--- src/rtl/tlu_dut_handshake_pkg.sv ---
// Shared definitions for the DUT-side TLU handshake responder.
// Latency: none (types, constants and a pure helper function only).
// Backpressure: not applicable.
package tlu_dut_handshake_pkg;

    // Trigger-number width shifted out of the TLU per handshake.
    localparam int TRIG_BITS_DEF = 15;

    // Shortest TLU_CLOCK half period the responder will generate.
    localparam logic [7:0] HALF_PERIOD_MIN = 8'd4;

    // Handshake FSM encoding.
    typedef enum logic [2:0] {
        ST_IDLE     = 3'd0,
        ST_BUSY     = 3'd1,
        ST_SHIFT_HI = 3'd2,
        ST_SHIFT_LO = 3'd3,
        ST_DONE     = 3'd4,
        ST_ABORT    = 3'd5,
        ST_REARM    = 3'd6
    } state_t;

    // Clamp the requested half period so the master always sees a slow enough clock.
    function automatic logic [7:0] eff_half_period(input logic [7:0] hp);
        return (hp < HALF_PERIOD_MIN) ? HALF_PERIOD_MIN : hp;
    endfunction

endpackage

--- src/rtl/tlu_dut_handshake_sync_2ff.sv ---
// Two-flop synchronizer for asynchronous inputs into the clk domain.
// Latency: 2 clk cycles from input change to q.
// Backpressure: none; samples every cycle.
module tlu_sync_2ff #(
    parameter int WIDTH = 1
) (
    input  logic             clk,
    input  logic             rst_n,
    input  logic [WIDTH-1:0] d,
    output logic [WIDTH-1:0] q
);

    logic [WIDTH-1:0] meta;

    // Metastability stage followed by the stable output stage.
    always_ff @(posedge clk or negedge rst_n) begin
        if (!rst_n) begin
            meta <= '0;
            q    <= '0;
        end else begin
            meta <= d;
            q    <= meta;
        end
    end

endmodule

--- src/rtl/tlu_dut_handshake.sv ---
// DUT-side TLU responder: trigger detect, busy, serial number read-out, valid/ready output.
// Latency: TLU_TRIGGER rise to TLU_BUSY 3 cycles; first TLU_CLOCK rise to DATA_VALID TRIG_BITS*2*HP+1.
// Backpressure: single-entry output; while DATA_VALID waits for DATA_READY, TLU_BUSY stays high.
module tlu_dut_handshake
    import tlu_dut_handshake_pkg::*;
#(
    parameter int TRIG_BITS = TRIG_BITS_DEF
) (
    input  logic                 CLK,
    input  logic                 RST_N,
    input  logic                 ENABLE,
    input  logic [7:0]           HALF_PERIOD,
    input  logic [15:0]          TIMEOUT,
    input  logic                 TLU_TRIGGER,
    output logic                 TLU_BUSY,
    output logic                 TLU_CLOCK,
    output logic                 DATA_VALID,
    input  logic                 DATA_READY,
    output logic [TRIG_BITS-1:0] DATA,
    output logic [31:0]          TRIG_CNT,
    output logic [7:0]           ERR_CNT
);

    localparam int BW = (TRIG_BITS > 1) ? $clog2(TRIG_BITS) : 1;

    state_t               state;
    state_t               next_state;
    logic                 trig_s;
    logic                 trig_s_d;
    logic                 trig_rise;
    logic [7:0]           hp_eff;
    logic [7:0]           pcnt;
    logic [15:0]          tcnt;
    logic [BW-1:0]        bitcnt;
    logic [TRIG_BITS-1:0] shreg;
    logic                 loaded;
    logic                 period_last;
    logic                 bit_last;
    logic                 tmo_hit;

    tlu_sync_2ff #(.WIDTH(1)) u_trig_sync (
        .clk   (CLK),
        .rst_n (RST_N),
        .d     (TLU_TRIGGER),
        .q     (trig_s)
    );

    assign trig_rise   = trig_s & ~trig_s_d;
    assign hp_eff      = eff_half_period(HALF_PERIOD);
    assign period_last = (pcnt == hp_eff - 8'd1);
    assign bit_last    = (bitcnt == BW'(TRIG_BITS - 1));
    // tcnt holds completed BUSY cycles, so this cycle is the TIMEOUT-th one.
    assign tmo_hit     = (TIMEOUT != 16'd0) && ((tcnt + 16'd1) == TIMEOUT);

    // Next-state decode; a held trigger in BUSY wins over a timeout only when it has dropped.
    always_comb begin
        next_state = state;
        case (state)
            ST_IDLE:     if (trig_rise && ENABLE) next_state = ST_BUSY;
            ST_BUSY:     if (!trig_s) next_state = ST_SHIFT_HI;
                         else if (tmo_hit) next_state = ST_ABORT;
            ST_SHIFT_HI: if (period_last) next_state = ST_SHIFT_LO;
            ST_SHIFT_LO: if (period_last) next_state = bit_last ? ST_DONE : ST_SHIFT_HI;
            ST_DONE:     if (loaded && !DATA_VALID) next_state = ST_REARM;
            ST_ABORT:    next_state = ST_REARM;
            ST_REARM:    if (!trig_s) next_state = ST_IDLE;
            default:     next_state = ST_IDLE;
        endcase
    end

    // State, registered handshake outputs and the period/timeout/bit counters with the shift register.
    always_ff @(posedge CLK or negedge RST_N) begin
        if (!RST_N) begin
            state     <= ST_IDLE;
            trig_s_d  <= 1'b0;
            TLU_BUSY  <= 1'b0;
            TLU_CLOCK <= 1'b0;
            pcnt      <= '0;
            tcnt      <= '0;
            bitcnt    <= '0;
            shreg     <= '0;
        end else begin
            state     <= next_state;
            trig_s_d  <= trig_s;
            // Outputs follow next_state so they switch on the same edge as the state.
            TLU_BUSY  <= (next_state != ST_IDLE) && (next_state != ST_REARM);
            TLU_CLOCK <= (next_state == ST_SHIFT_HI);
            pcnt      <= ((next_state == state) &&
                          (state == ST_SHIFT_HI || state == ST_SHIFT_LO)) ? pcnt + 8'd1 : 8'd0;
            tcnt      <= (state == ST_BUSY) ? tcnt + 16'd1 : 16'd0;
            if (state == ST_BUSY) begin
                bitcnt <= '0;
            end else if (state == ST_SHIFT_LO && period_last) begin
                // Sample at the end of the low phase, furthest from the master's data change.
                shreg[bitcnt] <= trig_s;
                bitcnt        <= bitcnt + BW'(1);
            end
        end
    end

    // Single-entry output register plus handshake and error counters.
    always_ff @(posedge CLK or negedge RST_N) begin
        if (!RST_N) begin
            DATA       <= '0;
            DATA_VALID <= 1'b0;
            TRIG_CNT   <= '0;
            ERR_CNT    <= '0;
            loaded     <= 1'b0;
        end else begin
            if (state == ST_DONE && !loaded && !DATA_VALID) begin
                DATA       <= shreg;
                DATA_VALID <= 1'b1;
                TRIG_CNT   <= TRIG_CNT + 32'd1;
            end else if (DATA_VALID && DATA_READY) begin
                DATA_VALID <= 1'b0;
            end
            // loaded marks that this DONE visit already produced its word.
            if (state != ST_DONE) begin
                loaded <= 1'b0;
            end else if (!DATA_VALID) begin
                loaded <= 1'b1;
            end
            if (state == ST_ABORT && ERR_CNT != 8'hFF) begin
                ERR_CNT <= ERR_CNT + 8'd1;
            end
        end
    end

endmodule

--- config.mk ---
export PLATFORM = ihp-sg13g2
export DESIGN_NAME = tlu_dut_handshake
export DESIGN_NICKNAME = d
export VERILOG_FILES = /design/src/rtl/tlu_dut_handshake_pkg.sv /design/src/rtl/tlu_dut_handshake_sync_2ff.sv /design/src/rtl/tlu_dut_handshake.sv
export SDC_FILE = /design/constraint.sdc
export NUM_CORES = 1
export LEC_CHECK = 0
export BUFFER_PORTS_ARGS = -buffer_cell sg13g2_buf_2
export CORE_MARGIN = 30
export CORE_UTILIZATION = 55
export CTS_CLUSTER_DIAMETER = 40
export DETAILED_ROUTE_END_ITERATION = 10
export GPL_TIMING_DRIVEN = 0
export HOLD_SLACK_MARGIN = 0.12
export PLACE_DENSITY = 0.85
export SLEW_MARGIN = 5
export SYNTH_ARGS = -nofsm -noshare
export SYNTH_HDL_FRONTEND = slang
export SYNTH_SLANG_ARGS = --single-unit
--- constraint.sdc ---
create_clock -name CLK -period 2.5 [get_ports CLK]
set_input_delay 0.375 -clock CLK [delete_from_list [all_inputs] [get_ports CLK]]
set_output_delay 0.375 -clock CLK [all_outputs]
set_load 0.03 [all_outputs]
==> results.sh, run 1 <==
export IMPL_status="complete, but fails checks"
export IMPL_violations="max-fanout violations"
export IMPL_p_comb_share_pct=15.3
export IMPL_grt_use_total_pct=6.526
export IMPL_wl_metal2_mm=10.31
export IMPL_cts_setup_buffers=0
export IMPL_gp_congestion=0.5360
export IMPL_synth_nets=568
export IMPL_fill_cells=881
export IMPL_cp_slowest_cell="and4_2"
export IMPL_start_kind="input pin"
export IMPL_yosysUniqueCellTypes=33
export IMPL_clk_pin_slew_ns=0.04
export IMPL_pwr_share_seq_pct=62.7
export IMPL_crit_fanout=8
export IMPL_irDropWorstVdd_v=0.005249
export IMPL_drt_total_wl_mm=18.63
export IMPL_cts_buffers=17
export IMPL_drc_errors=0
export IMPL_max_slew_worst_pin_slew_ns=0.3753
export IMPL_cp_data_required_time_ns=2.72
export IMPL_die_area_um2=38150
export IMPL_finClkSkew_ns=0.004971
export IMPL_powerDensity_nw_per_um2=355.7
export IMPL_port_buffers=83
export IMPL_relSlewSlack_pct=85.03
export IMPL_viasPerCell=6.288
export IMPL_tns_ns=0
export IMPL_top_layer="Metal5"
export IMPL_finalSetupViolCount=0
export IMPL_crit_arrival_ns=2.32
export IMPL_clkSinkCount=108
export IMPL_yosysWarnings=1
export IMPL_critPathKind="in -> reg"
export IMPL_synth_ff_type="dfrbpq_1"
export IMPL_rsz0062_at_grt="false"
export IMPL_grt_pass1_vias=4289
export IMPL_yosysTopAreaCellShare_pct=52.53
export IMPL_htree_levels=4
export IMPL_ys_seq_area_share_pct=52.53
export IMPL_metal4_length_um=388
export IMPL_clock_fmax_ghz=0.4760
export IMPL_synth_area_um2=10070
export IMPL_die_x_um=195.3
export IMPL_cts_repair_resized=0
export IMPL_initial_core_util_pct=56.44
export IMPL_syn_mean_instance_area_um2=18.69
export IMPL_switching_share_pct=20.49
export IMPL_path_buf_inv=3
export IMPL_wl_per_cell_um=27.56
export IMPL_internal_power_uw=3248
export IMPL_grt_max_degree=17
export IMPL_dr_first_iter_drc_count=243
export IMPL_clockPowerShare_pct=22.0
export IMPL_die_h_um=195.3
export IMPL_cts_tree="done"
export IMPL_first_pass_iters=4
export IMPL_std_cell_rows=35
export IMPL_antenna_found_initial=0
export IMPL_dp_final_hpwl_mm=14.80
export IMPL_drive_gt1_share_pct=18.34
export IMPL_drv_fanout=1
export IMPL_final_util_pct=64.37
export IMPL_fin_crit_ns=2.101
export IMPL_finalCritPeriodShare_pct=84.04
export IMPL_cts_buffer_depth=2
export IMPL_postRouteAntennaNets=0
export IMPL_cts_root_buf="buf_4"
export IMPL_ys_ff_latch=108
export IMPL_crit_chain="buf_2 > nor4_2 > nand4_1 > a21o_1 > a221oi_1 > and4_2 > nand3_1 > buf_4 > buf_1 > nor3_1 > mux2_1"
export IMPL_clkLatencyLatePin_ns=0.34
export IMPL_nWellTaps=0
export IMPL_dp_worst_setup_slack_ns=0.06769
export IMPL_hold_violations=0
export IMPL_critPathCaptureType="register"
export IMPL_yosys_area_top_type="dfrbpq_1"
export IMPL_hold_path_class="reg -> reg"
export IMPL_synthTopCellsByArea="dfrbpq_1, xnor2_1, mux2_1, nor2_1, xor2_1"
export IMPL_core_um2=17840
export IMPL_cp_top_family="simple AND/OR/NAND/NOR gates"
export IMPL_slew_violations=0
export IMPL_insertedDiodeCount=0
export IMPL_netSwitchingPower_uw=837.3
export IMPL_syn_inst=539
export IMPL_via_count=4251
export IMPL_slowest_delay_ns=0.26
export IMPL_io_pins=87
export IMPL_placedCellCount=654
export IMPL_metal3WireLength_mm=7.919
export IMPL_grt_overflow=0
export IMPL_area_growth_syn_to_layout_pct=14.05
export IMPL_power_leakage_uw=0.4603
export IMPL_grt_pass1_wl_mm=29.23
export IMPL_nets=703
export IMPL_final_cells=676
export IMPL_cap_violations=0
export IMPL_fin_ws_ns=0.3991
==> registers in the layout, summed over array words and instances, names as in the netlist, 3 cells and up <==
name	count
DATA	15
shreg	15
TRIG_CNT	32
bitcnt	4
tcnt	16
state	3
ERR_CNT	8
pcnt	8
==> placed cells by master (no fill, tap or decap), types with 2 or more instances in the layout <==
cell type,count
a22oi_1,6
nor2b_1,12
xor2_1,23
nor4_1,10
buf_4,4
buf_8,19
xnor2_1,53
nor3_1,17
nand2b_1,10
nand3b_1,5
nor4_2,9
or4_1,6
or3_1,4
and2_1,17
a21oi_1,11
buf_1,56
or2_1,5
nand3_1,23
a221oi_1,2
nand4_1,10
nand2_1,35
dfrbpq_1,108
nor3_2,5
inv_1,23
and3_1,3
nor2_1,47
mux2_1,33
a21o_1,5
o21ai_1,19
buf_2,85
and4_1,8
==> worst reg2reg max path, stage delays in order (launching register included) <==
cell and delay [ns]:
dfrbpq_1 0.19, buf_8 0.07, buf_1 0.16, nand2b_2 0.11, nor4_2 0.22, nand4_1 0.34, nor4_2 0.23, and4_1 0.23
buf_8 0.09, and4_1 0.18, nand2_1 0.07, xnor2_1 0.09
==> path summary, 6_finish.rpt <==
path	cells after the start	start	slack (ns)	end
worst max-delay path	11	HALF_PERIOD[2]	0.40	shreg[6]
min in group asynchronous	3	RST_N	0.54	TRIG_CNT[12]
max in group asynchronous	5	RST_N	1.36	u_trig_sync.meta
worst max register to register	11	state[2]	0.40	TRIG_CNT[31]
worst min-delay path	0	u_trig_sync.meta	0.20	u_trig_sync.q
worst min register to register	0	u_trig_sync.meta	0.20	u_trig_sync.q
==> cell families after synthesis <==
kind of cell	count (synthesis)	share of synthesized area, %
AO/OA/AOI/OAI	43	4.267
multiplexers	33	5.945
buffers and inverters	51	4.071
AND/OR/NAND/NOR	228	22.23
flip-flops	108	52.53
XOR/XNOR	76	10.95
==> power groups by stage <==
stage	sequential, uW	combinational [uW]	clock (uW)
detailed placement	2590	621	0
global route	2570	678	975
finish	2560	624	898
CTS	2560	626	920
floorplan	2640	353	0
global placement	2590	577	0
==> layer usage <==
layer,GRT usage [%],vias up
Metal5,0,-
Metal4,0.03426,3
Metal2,16.86,1971
Metal3,9.970,82
Metal1,-,2195
==> cell type report <==
cell class | count | area [um2] | area share (%)
repair buffers | 116 | 1002 | 8.719
clock buffers | 17 | 391.9 | 3.412
inverters | 19 | 103.4 | 0.9003
plain buffers | 32 | 306.6 | 2.669
multi-input cells | 380 | 4371 | 38.05
flip-flops and latches | 108 | 5291 | 46.06
clock inverters | 4 | 21.77 | 0.1895
==> cell usage after synthesis, types with 11 or more instances <==
master    instances
dfrbpq_1        108
xnor2_1          53
nor2_1           47
nand2_1          35
mux2_1           33
buf_1            24
nand3_1          23
xor2_1           23
inv_1            19
o21ai_1          19
and2_1           17
nor3_1           17
nor2b_1          12
a21oi_1          11
==> repair_timing <==
item                       4_1_cts  5_1_grt
hold endpoints to repair         1        0
hold buffers                     1        0
setup endpoints to repair        0        0
==> per-stage QoR <==
step,total power [uW],hold WS (ns),instance area (um2)
5_1_grt,4224,0.2022,11490
6_report,4086,0.2007,11490
4_1_cts,4110,0.2015,11490
3_3_place_gp,3166,0.1858,10820
2_1_floorplan,2992,0.1836,10070
3_5_place_dp,3212,0.1914,11060
No activity file was read; power rests on OpenSTA's default activity.
==> run 2, diff against run 1 <==
==> constraint.sdc (replaced) <==
create_clock -name CLK -period 2.15 [get_ports CLK]
set_input_delay 0.3225 -clock CLK [delete_from_list [all_inputs] [get_ports CLK]]
set_output_delay 0.3225 -clock CLK [all_outputs]
set_load 0.03 [all_outputs]
==> run 2 against run 1 <==
Effect of this change:
- the run still ends with max-fanout violations unresolved
- sequential power is 16% higher
- worst hold slack lost 0.023 ns
- sequential cell count unchanged
- clock skew is essentially flat
- final area up 0.13%
==> results.sh, run 2 (synthesized netlist as in run 1, its figures left out) <==
export IMPL_grt_use_total_pct=6.526
export IMPL_clkLatencyLatePin_ns=0.34
export IMPL_crit_fanout=8
export IMPL_grt_overflow=0
export IMPL_top_register="TRIG_CNT"
export IMPL_cts_buffer_depth=2
export IMPL_cts_buffers=17
export IMPL_clock_fmax_ghz=0.4880
export IMPL_dr_first_iter_drc_count=242
export IMPL_fin_crit_ns=2.049
export IMPL_drt_total_wl_mm=18.69
export IMPL_initial_core_util_pct=56.44
export IMPL_grt_max_degree=17
export IMPL_power_uw=4750
export IMPL_dp_final_hpwl_mm=14.80
export IMPL_clkSinkCount=108
export IMPL_grt_pass1_vias=4289
export IMPL_finClkSkew_ns=0.005035
export IMPL_power_leakage_uw=0.4598
export IMPL_status="complete, but fails checks"
export IMPL_critPathCaptureType="register"
export IMPL_drv_fanout=1
export IMPL_cp_data_required_time_ns=2.37
export IMPL_max_slew_worst_pin_slew_ns=0.3753
export IMPL_nWellTaps=0
export IMPL_largest_reg_flops=32
export IMPL_irDropWorstVdd_v=0.006104
export IMPL_cts_repair_resized=0
export IMPL_cts_root_buf="buf_4"
export IMPL_antenna_found_initial=0
export IMPL_area_growth_syn_to_layout_pct=14.20
export IMPL_crit_arrival_ns=2.27
export IMPL_rsz0062_at_grt="false"
export IMPL_hold_path_class="in -> reg"
export IMPL_relSlewSlack_pct=85.03
export IMPL_slew_violations=0
export IMPL_die_x_um=195.3
export IMPL_final_cell_mix="dfrbpq_1, buf_2, buf_1"
export IMPL_wl_metal2_mm=10.40
export IMPL_insertedDiodeCount=0
export IMPL_postRouteAntennaNets=0
export IMPL_final_common_cell="dfrbpq_1"
export IMPL_top_layer="Metal4"
export IMPL_start_kind="input pin"
export IMPL_final_cells=677
export IMPL_metal3WireLength_mm=7.952
export IMPL_clk_pin_slew_ns=0.04
export IMPL_stdcell_area_um2=11500
export IMPL_cap_violations=0
export IMPL_port_buffers=83
export IMPL_hold_violations=0
export IMPL_placedCellCount=654
export IMPL_die_area_um2=38150
export IMPL_viasPerCell=6.290
export IMPL_critPathKind="in -> reg"
export IMPL_wl_per_cell_um=27.60
export IMPL_gp_congestion=0.5360
export IMPL_drive_gt1_share_pct=18.46
export IMPL_io_pins=87
export IMPL_std_cell_rows=35
export IMPL_via_count=4258
export IMPL_die_h_um=195.3
export IMPL_core_um2=17840
export IMPL_powerDensity_nw_per_um2=413.0
export IMPL_place_area_um2=11060
export IMPL_grt_pass1_wl_mm=29.23
export IMPL_finalSetupViolCount=0
export IMPL_reg_top3="TRIG_CNT: 32 flops, tcnt: 16 flops"
export IMPL_nets=704
export IMPL_finalCritPeriodShare_pct=95.32
export IMPL_drc_errors=0
export IMPL_violations="max-fanout violations"
export IMPL_metal4_length_um=331
export IMPL_first_pass_iters=4
export IMPL_htree_levels=4
export IMPL_cts_tree="done"
[run 2: repair_timing]
item	CTS	global route
hold endpoints to repair	1	0
hold buffers	1	0
endpoints found under the setup margin	0	6
setup buffers	0	1
[run 2: metrics by stage]
stage                     utilization, %  hold WS [ns]   TNS [ns]  setup WS, ns
after floorplan                        -        0.1836          0        0.2396
after global placement             60.66        0.1858  -0.001256     -0.001256
after detailed placement           61.96        0.1914     -2.216       -0.2298
after CTS                          64.37        0.1573          0       0.03575
after global routing               64.45        0.1593          0      0.002192
final                              64.45        0.1776          0        0.1006
[run 2: per-layer routing]
metal	global-route usage, %	up-vias
Metal1	-	2195
Metal2	16.86	1986
Metal3	9.970	77
Metal4	0.03426	0
Metal5	0	-
[run 2: path summary, 6_finish.rpt]
path                                  start                to  slack, ns  depth (start not counted)
max                          HALF_PERIOD[2]          shreg[6]       0.10                         11
min                              DATA_READY        DATA_VALID       0.18                          3
max reg2reg                        state[2]      TRIG_CNT[31]       0.18                         12
min reg2reg                u_trig_sync.meta     u_trig_sync.q       0.20                          0
max in group asynchronous             RST_N  u_trig_sync.meta       1.07                          5
min in group asynchronous             RST_N      TRIG_CNT[12]       0.47                          3
[run 2: power by group]
group	total [uW]	switching, uW	internal, uW
clock	1040	477	567
combinational	726	428	298
sequential	2980	68.1	2910
total	4750	972	3780
[run 2: critical path, cell delays in order]
cell and delay [ns]:
buf_2 0.09, nor4_2 0.25, nand4_1 0.19, a21o_1 0.14, a221oi_1 0.20, and4_2 0.26
nand3_1 0.13, buf_4 0.12, buf_1 0.16, nor3_1 0.17, mux2_1 0.21
[run 2: area by class of cell]
type                    count  area (um2)
plain buffers              32       306.6
repair buffers            117        1016
multi-input cells         380        4371
clock buffers              17       391.9
inverters                  19       103.4
clock inverters             4       21.77
fillers                   879        6343
flip-flops and latches    108        5291
==> run 3, diff against run 2 <==
--- a/config.mk
+++ b/config.mk
@@ -5,6 +5,7 @@
 export SDC_FILE = /design/constraint.sdc
 export NUM_CORES = 1
 export LEC_CHECK = 0
+export ABC_AREA = 1
 export BUFFER_PORTS_ARGS = -buffer_cell sg13g2_buf_2
 export CORE_MARGIN = 30
 export CORE_UTILIZATION = 55
@@ -12,7 +13,7 @@
 export DETAILED_ROUTE_END_ITERATION = 10
 export GPL_TIMING_DRIVEN = 0
 export HOLD_SLACK_MARGIN = 0.12
-export PLACE_DENSITY = 0.85
+export PLACE_DENSITY = 0.86
 export SLEW_MARGIN = 5
 export SYNTH_ARGS = -nofsm -noshare
 export SYNTH_HDL_FRONTEND = slang
==> run 3 against run 2 <==
Effect of this change:
- the flow still finishes with violations (max-fanout violations)
- die area decreased by 5.4%
- clock power is essentially flat
- utilization increased by 1.9 points
- global-route usage rose by 0.056 points
- power fell by 12%
- critical path type is now reg -> reg
- critical endpoint is now TRIG_CNT[27]
- highest routed layer unchanged
==> results.sh, run 3 <==
export IMPL_status="complete, but fails checks"
export IMPL_violations="max-fanout violations"
export IMPL_std_cell_rows=34
export IMPL_nWellTaps=0
export IMPL_drv_fanout=1
export IMPL_top_register="TRIG_CNT"
export IMPL_port_buffers=86
export IMPL_area_growth_syn_to_layout_pct=18.85
export IMPL_yosys_area_top_type="dfrbpq_1"
export IMPL_placedCellCount=650
export IMPL_reg_top3="TRIG_CNT: 32 flops, tcnt: 16 flops"
export IMPL_grt_pass1_wl_mm=27.17
export IMPL_dr_first_iter_drc_count=221
export IMPL_largest_reg_flops=32
export IMPL_grt_max_degree=17
export IMPL_syn_mean_instance_area_um2=17.22
export IMPL_core_um2=16660
export IMPL_drc_errors=0
export IMPL_multi_input_area_um2=3647
export IMPL_drive_gt1_share_pct=19.41
export IMPL_die_area_um2=36110
export IMPL_clkSinkCount=108
export IMPL_cts_root_buf="buf_4"
export IMPL_synthTopCellsByCount="dfrbpq_1, nand2_1, inv_1, nor2_1, xnor2_1"
export IMPL_max_slew_worst_pin_slew_ns=0.2479
export IMPL_final_util_pct=66.34
export IMPL_cap_violations=0
export IMPL_start_kind="register"
export IMPL_critPathCaptureType="register"
export IMPL_final_common_cell="dfrbpq_1"
export IMPL_yosysMostFrequentCell="dfrbpq_1"
export IMPL_die_x_um=190.0
export IMPL_gp_congestion=0.5263
export IMPL_grt_use_total_pct=6.582
export IMPL_yosysWarnings=1
export IMPL_grt_overflow=0
export IMPL_critPathKind="reg -> reg"
export IMPL_postRouteAntennaNets=0
export IMPL_synth_nets=569
export IMPL_htree_levels=4
export IMPL_top_layer="Metal4"
export IMPL_worst_path_most_repeated_cell="nor3_2"
export IMPL_powerDensity_nw_per_um2=379.4
export IMPL_wl_per_cell_um=25.61
export IMPL_hold_path_class="reg -> reg"
export IMPL_finalSetupViolCount=0
export IMPL_yosysTopAreaCellShare_pct=56.91
export IMPL_relSlewSlack_pct=90.11
export IMPL_cts_buffer_depth=2
export IMPL_synth_ff_type="dfrbpq_1"
export IMPL_power_leakage_uw=0.4186
export IMPL_fill_cells=776
export IMPL_slowest_delay_ns=0.21
export IMPL_cts_tree="done"
export IMPL_wl_metal2_mm=10.80
export IMPL_initial_core_util_pct=55.82
export IMPL_clk_pin_slew_ns=0.04
export IMPL_finalCritPeriodShare_pct=97.28
export IMPL_crit_fanout=5
export IMPL_synth_area_um2=9297
export IMPL_cts_buffers=17
export IMPL_hold_violations=0
export IMPL_rsz0062_at_grt="true"
export IMPL_ys_ff_latch=108
export IMPL_via_count=4182
export IMPL_ys_seq_area_share_pct=56.91
export IMPL_viasPerCell=5.882
export IMPL_insertedDiodeCount=0
export IMPL_final_cell_mix="dfrbpq_1, buf_2, inv_1"
export IMPL_first_pass_iters=4
export IMPL_fin_crit_ns=2.091
export IMPL_metal4_length_um=686
export IMPL_irDropWorstVdd_v=0.008201
export IMPL_metal3WireLength_mm=6.721
export IMPL_synthTopCellsByArea="dfrbpq_1, xnor2_1, nand2_1, nor2_1, inv_1"
export IMPL_io_pins=87
export IMPL_nets=738
export IMPL_crit_arrival_ns=2.30
export IMPL_clkLatencyLatePin_ns=0.33
export IMPL_yosysUniqueCellTypes=23
export IMPL_syn_inst=540
export IMPL_tns_ns=0
export IMPL_cp_slowest_cell="dfrbpq_2"
export IMPL_crit_chain="nor2_2 > nand4_1 > buf_2 > nor3_2 > nand4_1 > buf_2 > nor2_2 > nand3_1 > nor3_2 > nand3_1 > nor3_2 > nand3_1 > nor3_2 > buf_1 > xor2_1"
export IMPL_antenna_found_initial=0
export IMPL_dp_final_hpwl_mm=13.84
export IMPL_finClkSkew_ns=0.003707
export IMPL_slew_violations=0
export IMPL_regArea_um2=5300
export IMPL_die_h_um=190.0
export IMPL_final_cells=711
export IMPL_grt_pass1_vias=3988
export IMPL_clock_fmax_ghz=0.4781
export IMPL_drt_total_wl_mm=18.21
export IMPL_cp_data_required_time_ns=2.36
[run 3: layout make-up]
cell class,count,area share [%]
Multi-Input combinational cell,359,33.00
Buffer,8,0.5583
Clock inverter,4,0.1970
Timing Repair Buffer,150,11.51
Sequential cell,108,47.96
Clock buffer,17,3.547
Inverter,65,3.218
[run 3: stage by stage]
step / hold slack, ns / setup slack, ns / area (um2) / power [uW]
CTS: 0.1297 / -0.0002005 / 10780 / 4189
floorplan: 0.1836 / 0.1114 / 9297 / 3030
global placement: 0.1848 / -0.2555 / 10080 / 3131
global route: 0.1964 / -0.1484 / 11050 / 4316
detailed placement: 0.1842 / -0.3306 / 10250 / 3159
finish: 0.1942 / 0.05854 / 11050 / 4193
[run 3: cell families (layout without fill, tap and decap cells)]
group	count (synthesis)	in the layout	synth area share [%]
mux	15	15	2.927
simple gates	238	238	21.76
compound gates	45	45	4.391
flops	108	108	56.91
xor+xnor	61	61	9.524
buf+inv	73	244	4.489
[run 3: worst paths after layout]
path | cells past startpoint | slack, ns | startpoint | end
setup / recovery | 15 | 0.06 | state[1] | TRIG_CNT[27]
hold / removal | 0 | 0.19 | u_trig_sync.meta | u_trig_sync.q
setup reg to reg | 15 | 0.06 | state[1] | TRIG_CNT[27]
max in group asynchronous | 4 | 1.19 | RST_N | TRIG_CNT[30]
min in group asynchronous | 2 | 0.35 | RST_N | shreg[0]
hold reg to reg | 0 | 0.19 | u_trig_sync.meta | u_trig_sync.q
[run 3: report_power, final]
| part | switching [uW] | internal (uW) |
|---|---|---|
| Clock | 467 | 567 |
| Sequential | 29.2 | 2800 |
| Combinational | 210 | 118 |
[run 3: per-layer routing]
metal,track usage (%),vias to the layer above
Metal1,-,2172
Metal2,18.64,1903
Metal3,8.682,107
Metal4,0.1845,0
Metal5,0,-
[run 3: timing repair]
item / 4_1_cts / 5_1_grt
pin swaps: 9 / 24
setup buffers: 11 / 27
endpoints found under the setup margin: 7 / 29
hold endpoints to repair: 1 / 1
hold buffers: 1 / 1
gates resized for setup: 4 / 13
[run 3: critical path: cells and delay by family, from the launching register on]
| kind | cells | cell delay (ns) |
|---|---|---|
| XOR/XNOR | 1 | 0.09 |
| flip-flops | 1 | 0.21 |
| AND/OR/NAND/NOR | 11 | 1.32 |
| buffers and inverters | 3 | 0.34 |
